===== src/rtl/svc_rv_perf_ctr_if.sv =====
// CSR access port between the core's CSR stage and the performance-counter unit.
// The master issues read/write requests; the slave returns a registered read response.
interface svc_rv_perf_ctr_if #(
   parameter int XLEN = 32
);
   logic            csr_rd_en;
   logic            csr_wr_en;
   logic [11:0]     csr_addr;
   logic [XLEN-1:0] csr_wr_data;
   logic            csr_rd_valid;
   logic [XLEN-1:0] csr_rd_data;
   logic            csr_rd_err;

   modport master (
      output csr_rd_en,
      output csr_wr_en,
      output csr_addr,
      output csr_wr_data,
      input  csr_rd_valid,
      input  csr_rd_data,
      input  csr_rd_err
   );

   modport slave (
      input  csr_rd_en,
      input  csr_wr_en,
      input  csr_addr,
      input  csr_wr_data,
      output csr_rd_valid,
      output csr_rd_data,
      output csr_rd_err
   );
endinterface


===== src/rtl/svc_rv_perf_ctr.sv =====
// Cycle / instret / stall performance counters with a one-cycle registered CSR read
// port. Counting freezes for good on halt; only rst leaves the HALTED state.
//
// state   | meaning
// --------+-----------------------------------------------------------
// ST_RUN  | counters advance (subject to mcountinhibit)
// ST_HALT | ebreak seen; counters change only through CSR writes
module svc_rv_perf_ctr #(
   parameter int XLEN = 32
) (
   input  logic                 clk,
   input  logic                 rst,
   input  logic                 retire,
   input  logic                 stall,
   input  logic                 halt,
   output logic                 halted,
   svc_rv_perf_ctr_if.slave     csr
);
   localparam int CW = 2 * XLEN;

   localparam logic [11:0] A_CYCLE     = 12'hC00;
   localparam logic [11:0] A_CYCLEH    = 12'hC80;
   localparam logic [11:0] A_INSTRET   = 12'hC02;
   localparam logic [11:0] A_INSTRETH  = 12'hC82;
   localparam logic [11:0] A_STALL     = 12'hC03;
   localparam logic [11:0] A_STALLH    = 12'hC83;
   localparam logic [11:0] A_MCYCLE    = 12'hB00;
   localparam logic [11:0] A_MCYCLEH   = 12'hB80;
   localparam logic [11:0] A_MINSTRET  = 12'hB02;
   localparam logic [11:0] A_MINSTRETH = 12'hB82;
   localparam logic [11:0] A_MHPM3     = 12'hB03;
   localparam logic [11:0] A_MHPM3H    = 12'hB83;
   localparam logic [11:0] A_INHIBIT   = 12'h320;

   typedef enum logic {
      ST_RUN,
      ST_HALT
   } state_t;

   state_t state_q, state_d;
   logic   count_en;

   logic [CW-1:0] cyc_q, ins_q, stl_q;
   logic          inh_cy_q, inh_ir_q, inh_st_q;

   logic [XLEN-1:0] inhibit_rd;
   logic [XLEN-1:0] rd_mux;
   logic            rd_hit;

   logic            rd_valid_q;
   logic [XLEN-1:0] rd_data_q;
   logic            rd_err_q;

   logic wr_cyc_lo, wr_cyc_hi, wr_ins_lo, wr_ins_hi, wr_stl_lo, wr_stl_hi, wr_inh;
   logic inc_cyc, inc_ins, inc_stl;

   // ---------------------------------------------------------------- FSM
   always_ff @(posedge clk) begin
      if (rst) state_q <= ST_RUN;
      else     state_q <= state_d;
   end

   always_comb begin
      state_d  = state_q;
      count_en = 1'b0;
      halted   = 1'b0;
      case (state_q)
         ST_RUN: begin
            count_en = 1'b1;
            if (halt) state_d = ST_HALT;
         end
         ST_HALT: begin
            halted = 1'b1;
         end
         default: state_d = ST_RUN;
      endcase
   end

   // ---------------------------------------------------------------- write decode
   always_comb begin
      wr_cyc_lo = csr.csr_wr_en && (csr.csr_addr == A_MCYCLE);
      wr_cyc_hi = csr.csr_wr_en && (csr.csr_addr == A_MCYCLEH);
      wr_ins_lo = csr.csr_wr_en && (csr.csr_addr == A_MINSTRET);
      wr_ins_hi = csr.csr_wr_en && (csr.csr_addr == A_MINSTRETH);
      wr_stl_lo = csr.csr_wr_en && (csr.csr_addr == A_MHPM3);
      wr_stl_hi = csr.csr_wr_en && (csr.csr_addr == A_MHPM3H);
      wr_inh    = csr.csr_wr_en && (csr.csr_addr == A_INHIBIT);
   end

   // The halt cycle itself is still in ST_RUN, so it is counted.
   assign inc_cyc = count_en && !inh_cy_q;
   assign inc_ins = count_en && retire && !inh_ir_q;
   assign inc_stl = count_en && stall  && !inh_st_q;

   // A write to either half takes priority over the increment of that counter.
   function automatic logic [CW-1:0] ctr_next(
      input logic [CW-1:0]   cur,
      input logic            wr_lo,
      input logic            wr_hi,
      input logic [XLEN-1:0] wdata,
      input logic            inc
   );
      logic [CW-1:0] nxt;
      nxt = cur;
      if (wr_lo)      nxt = {cur[CW-1:XLEN], wdata};
      else if (wr_hi) nxt = {wdata, cur[XLEN-1:0]};
      else if (inc)   nxt = cur + {{(CW-1){1'b0}}, 1'b1};
      return nxt;
   endfunction

   // ---------------------------------------------------------------- counters
   always_ff @(posedge clk) begin
      if (rst) begin
         cyc_q    <= '0;
         ins_q    <= '0;
         stl_q    <= '0;
         inh_cy_q <= 1'b0;
         inh_ir_q <= 1'b0;
         inh_st_q <= 1'b0;
      end else begin
         cyc_q <= ctr_next(cyc_q, wr_cyc_lo, wr_cyc_hi, csr.csr_wr_data, inc_cyc);
         ins_q <= ctr_next(ins_q, wr_ins_lo, wr_ins_hi, csr.csr_wr_data, inc_ins);
         stl_q <= ctr_next(stl_q, wr_stl_lo, wr_stl_hi, csr.csr_wr_data, inc_stl);
         if (wr_inh) begin
            inh_cy_q <= csr.csr_wr_data[0];
            inh_ir_q <= csr.csr_wr_data[2];
            inh_st_q <= csr.csr_wr_data[3];
         end
      end
   end

   // ---------------------------------------------------------------- read port
   assign inhibit_rd = {{(XLEN-4){1'b0}}, inh_st_q, inh_ir_q, 1'b0, inh_cy_q};

   always_comb begin
      rd_mux = '0;
      rd_hit = 1'b1;
      case (csr.csr_addr)
         A_CYCLE,   A_MCYCLE:    rd_mux = cyc_q[XLEN-1:0];
         A_CYCLEH,  A_MCYCLEH:   rd_mux = cyc_q[CW-1:XLEN];
         A_INSTRET, A_MINSTRET:  rd_mux = ins_q[XLEN-1:0];
         A_INSTRETH, A_MINSTRETH: rd_mux = ins_q[CW-1:XLEN];
         A_STALL,   A_MHPM3:     rd_mux = stl_q[XLEN-1:0];
         A_STALLH,  A_MHPM3H:    rd_mux = stl_q[CW-1:XLEN];
         A_INHIBIT:              rd_mux = inhibit_rd;
         default:                rd_hit = 1'b0;
      endcase
   end

   // Samples pre-update state, so a same-cycle write or increment is not visible.
   always_ff @(posedge clk) begin
      if (rst) begin
         rd_valid_q <= 1'b0;
         rd_data_q  <= '0;
         rd_err_q   <= 1'b0;
      end else begin
         rd_valid_q <= csr.csr_rd_en;
         if (csr.csr_rd_en) begin
            rd_data_q <= rd_mux;
            rd_err_q  <= !rd_hit;
         end
      end
   end

   assign csr.csr_rd_valid = rd_valid_q;
   assign csr.csr_rd_data  = rd_data_q;
   assign csr.csr_rd_err   = rd_err_q;

endmodule


===== src/flat_wrapper.sv =====
// flat-port wrapper written by rule: the top's interface ports become plain ports
module svc_rv_perf_ctr_flat 
#(
   parameter int XLEN = 32
)
  (clk, rst, retire, stall, halt, halted, csr_csr_rd_en, csr_csr_wr_en, csr_csr_addr, csr_csr_wr_data, csr_csr_rd_valid, csr_csr_rd_data, csr_csr_rd_err);
  svc_rv_perf_ctr_if #(.XLEN(XLEN)) csr_i ();
  input  logic clk;
  input  logic rst;
  input  logic retire;
  input  logic stall;
  input  logic halt;
  output logic halted;
  input wire logic [$bits(csr_i.csr_rd_en)-1:0] csr_csr_rd_en;
  input wire logic [$bits(csr_i.csr_wr_en)-1:0] csr_csr_wr_en;
  input wire logic [$bits(csr_i.csr_addr)-1:0] csr_csr_addr;
  input wire logic [$bits(csr_i.csr_wr_data)-1:0] csr_csr_wr_data;
  output wire logic [$bits(csr_i.csr_rd_valid)-1:0] csr_csr_rd_valid;
  output wire logic [$bits(csr_i.csr_rd_data)-1:0] csr_csr_rd_data;
  output wire logic [$bits(csr_i.csr_rd_err)-1:0] csr_csr_rd_err;
  assign csr_i.csr_rd_en = csr_csr_rd_en;
  assign csr_i.csr_wr_en = csr_csr_wr_en;
  assign csr_i.csr_addr = csr_csr_addr;
  assign csr_i.csr_wr_data = csr_csr_wr_data;
  assign csr_csr_rd_valid = csr_i.csr_rd_valid;
  assign csr_csr_rd_data = csr_i.csr_rd_data;
  assign csr_csr_rd_err = csr_i.csr_rd_err;
  svc_rv_perf_ctr #(.XLEN(XLEN)) u_core (.clk(clk), .rst(rst), .retire(retire), .stall(stall), .halt(halt), .halted(halted), .csr(csr_i));
endmodule

===== config.mk =====
export PLATFORM = asap7
export DESIGN_NAME = svc_rv_perf_ctr_flat
export DESIGN_NICKNAME = d
export VERILOG_FILES = /design/src/rtl/svc_rv_perf_ctr_if.sv /design/src/rtl/svc_rv_perf_ctr.sv /design/src/flat_wrapper.sv
export SDC_FILE = /design/constraint.sdc
export NUM_CORES = 1
export LEC_CHECK = 0
export BUFFER_PORTS_ARGS = -buffer_cell BUFx2_ASAP7_75t_R
export CAP_MARGIN = 20
export CORE_ASPECT_RATIO = 0.5
export CORE_MARGIN = 2
export CORE_UTILIZATION = 50
export CORNER = TC
export DETAILED_ROUTE_END_ITERATION = 8
export GPL_TIMING_DRIVEN = 0
export PLACE_DENSITY = 0.72
export SKIP_LAST_GASP = 1
export SLEW_MARGIN = 20
export SYNTH_ARGS = -nofsm -noshare
export SYNTH_HDL_FRONTEND = slang
export SYNTH_SLANG_ARGS = --single-unit

===== constraint.sdc =====
# times in ps, capacitances in fF
create_clock -name clk -period 390 [get_ports clk]
set_clock_uncertainty 5 [all_clocks]
set_input_delay 19.5 -clock clk [delete_from_list [all_inputs] [get_ports clk]]
set_output_delay 19.5 -clock clk [all_outputs]
set_load 3 [all_outputs]

==> flow_summary_export.csv <==
group,metric,value,unit
run_status,status,"complete, but fails checks",
run_status,failed_checks,"negative setup slack",
layout,nFillCells,2625,
logic_synthesis,synth_cell_types,36,
routing,dr_wl_m4,2.33,mm
floorplanning,die_x,35.3,um
routing,wl_per_cell,4.14,um
floorplanning,core_area,480,um^2
routing,first_iter_violations,988,
logic_synthesis,yosys.area_share.adder,0,%
routing,post-route-drc-count,0,
timing,holdWs,0.956,ps
logic_synthesis,synth_nets,2126,
min_path,min-delay-path-class,"in -> reg",
worst_setup_path,worstPathArrival,468,ps
timing,setup_viol,1,
place,dpl.cell_count,2297,
floorplanning,ios,86,
routing,dr.pass1.iters,5,
layout,area_delta_synth_final,11.0,%
layout,register_area,67.4,um^2
timing,finalCritPeriodShare,101,%
logic_synthesis,synth_top_area_cell,"DFFHQNx1",
grt,grt.total_usage,16.5,%
logic_synthesis,synth-compound-area-share,34.4,%
timing,min_period,392,ps
logic_synthesis,synthXorXnorAreaFrac,0.262,%
worst_setup_path,crit_type,"reg -> reg",
grt,grt_max_degree,25,
layout,n_antenna_cell,0,
logic_synthesis,synth_most_common_cell,"DFFHQNx1",
routing,drt-vias-per-instance,10.2,
floorplanning,die_area,693,um^2
worst_setup_path,slowest_delay,61,ps
layout,final_nets,2343,
logic_synthesis,synthFlopType,"DFFHQNx1",
worst_setup_path,endpoint_kind,"register",
worst_setup_path,cp_common_cell,"OR5x1",
timing,tightest_slew,101,ps
floorplanning,rows,57,
timing,setup_slack,-2.26,ps
logic_synthesis,avgSynthCellArea,0.118,um^2
timing,max_freq,2550,MHz
logic_synthesis,ys_top_cells_by_count,"DFFHQNx1 (230), INVx1 (202), BUFx2 (195), OR4x1 (173), OR3x1 (160)",
worst_setup_path,path_max_fanout,6,
logic_synthesis,ys_top_cells_by_area,"DFFHQNx1 (27%), OR4x1 (7.2%), BUFx2 (5.8%)",
routing,num_vias,25000,
routing,drt_wl_total,10.1,mm
power_and_ir_drop,ir_drop,3.78,mV
logic_synthesis,synth_area,245,um^2
job,cap_violations,0,
clock_tree,clk_latency,89,ps
clock_tree,cts_tree,"done",
grt,grt_pass1_wl,13.7,mm
logic_synthesis,netlist_instances,2075,
power_and_ir_drop,cellPowerDensity,5480,nW/um^2
layout,final_cells,2443,
clock_tree,clk_path_buf_depth,3,
floorplanning,start_util,51.0,%
grt,grt-ovfl-total,0,
place,hpwlAfterDp,7.32,mm
logic_synthesis,synth-simple-area-share,28.2,%
power_and_ir_drop,power_leakage,268,nW
clock_tree,htreeDepth,1,
grt,grt_pass1_vias,20200,
timing,slew_headroom,68.4,%
timing,slew_violations,0,
routing,wl_m3,4.30,mm
routing,drt-m2-wl,2.73,mm
layout,drive_gt1_share,33.8,%
worst_setup_path,worstPathCellList,"OR4x1 -> BUFx6f -> OR5x1 -> OR3x2 -> OR5x1 -> OR5x1 -> OA21x2 -> OA21x2",
logic_synthesis,ys_ff_latch,230,
timing,rsz0062_at_grt,"yes",
clock_tree,cts.reportedPaths.clkPinSlew,20,ps
place,gp_congestion,0.726,
logic_synthesis,async_reset_ff_share,0,%
timing,hold_viol_final,0,
clock_tree,cts-root-buf,"BUFx8",
clock_tree,cts_made_buffers,14,
floorplanning,die_y,19.6,um
logic_synthesis,yosysSeqAreaShare,27.4,%
worst_setup_path,critPathRequiredTime,466,ps
logic_synthesis,yosysTopAreaCellShare,27.4,%
worst_setup_path,crit_path_start_kind,"register",
logic_synthesis,synth_comb_area_leader,"compound AO/OA/AOI/OAI gates",
routing,ant_nets,0,
layout,multi_input_area,154,um^2
place,port_buffers,79,
logic_synthesis,yosysWarningCount,1,
worst_setup_path,crit_slowest_cell,"DFFHQNx1",
clock_tree,clock-sinks,230,
==> final timing paths <==
kind,from,end,slack [ps],depth (start not counted)
worst max register to register,u_core.stl_q[3]$_SDFFE_PP0P_,u_core.stl_q[56]$_SDFFE_PP0P_,-2,8
worst max-delay path,u_core.stl_q[3]$_SDFFE_PP0P_,u_core.stl_q[56]$_SDFFE_PP0P_,-2,8
worst min register to register,u_core.csr.csr_rd_data[13]$_SDFFE_PP0P_,u_core.csr.csr_rd_data[13]$_SDFFE_PP0P_,55,1
worst min-delay path,csr_csr_wr_data[13],u_core.ins_q[13]$_SDFFE_PP0P_,1,4
==> where the power goes <==
group	internal (W)	leakage, nW	switching, W
logic	0.0000655	207	0.000126
clock network	0.000306	8.93	0.000272
registers	0.000710	51.9	0.0000101
total	0.00108	268	0.000409
==> critical path: cells and delay by family (launching register included) <==
kind | cells | cell delay, ps
buffers and inverters | 1 | 22
DFF | 1 | 61
AOI/OAI and AO/OA | 2 | 43
and+or+nand+nor | 5 | 253
==> per-stage QoR <==
step	worst slack (ps)	power, W	setup TNS [ps]	utilization [%]	area, um^2
after detailed placement	-42.7	0.000918	-903	53.0	255
after global placement	-39.5	0.000918	-848	53.0	255
after global routing	-1.99	0.00150	-5.03	56.6	272
after CTS	-9.04	0.00148	-19.8	55.8	268
final	-2.26	0.00149	-2.26	56.6	272
after floorplan	-9.45	0.000853	-11.4	-	245
==> repair_timing <==
item,CTS,global route
hold endpoints to repair,78,0
pin swaps,24,17
hold buffers,42,0
setup buffers,47,37
gates cloned,0,0
gates resized for setup,31,26
endpoints found under the setup margin,55,33
==> cell families (layout without fill, tap and decap cells) <==
| kind of cell | after synthesis | after routing |
|---|---|---|
| AOI/OAI and AO/OA | 711 | 711 |
| xor gates and xnor gates | 4 | 4 |
| buffers and inverters | 403 | 628 |
| and+or+nand+nor | 727 | 727 |
| DFF | 230 | 230 |
==> layout by cell type, fill, tap and decap left out, types with 5 or more instances in the layout <==
cell type,Yosys,routed
BUFx6f,2,8
AND4x1,33,33
DFFHQNx2,0,24
NOR3x1,7,7
OA211x2,85,85
OA222x2,13,13
OR3x2,1,8
OAI21x1,51,51
AOI221x1,15,15
BUFx16f,0,12
AOI22x1,11,11
AO32x1,55,55
AOI211x1,19,19
OR3x1,160,153
OR4x1,173,169
OR5x1,56,56
OA22x2,14,14
OAI22x1,69,69
BUFx2,195,300
AND2x2,42,42
AO221x1,22,22
BUFx3,4,95
DFFHQNx1,230,206
OR2x2,52,51
AO22x1,49,49
OR4x2,1,5
OA21x2,102,102
AND3x1,55,55
NAND2x1,88,88
AO21x1,156,156
AOI21x1,48,48
NOR2x1,53,53
INVx1,202,202
==> per-layer routing <==
layer	vias to the layer above	GRT usage (%)	share of wire (%)
M4	580	11.8	23
M6	12	0.435	1.1
M5	71	5.08	5.9
M3	3284	30.2	43
M2	12800	34.0	27
M1	8266	-	-
M7	-	0.424	0.35
==> final cells by class <==
class                           instances  area share [%]
Tap cell                              143            1.53
Inverter                              202            3.25
Multi-Input combinational cell       1442            56.8
Clock buffer                           21            2.07
Timing Repair Buffer                  205            5.95
Buffer                                197            5.56
Sequential cell                       230            24.8
Clock inverter                          3          0.0805
==> sequential cells by signal, summed over array words and instances, names as in the netlist <==
signal	cells
u_core.ins_q	64
u_core.csr.csr_rd_valid	1
u_core.inh_st_q	1
u_core.csr.csr_rd_err	1
u_core.inh_ir_q	1
u_core.inh_cy_q	1
u_core.stl_q	64
u_core.state_q	1
u_core.csr.csr_rd_data	32
u_core.cyc_q	64
Power figures use the tool's default switching activity.
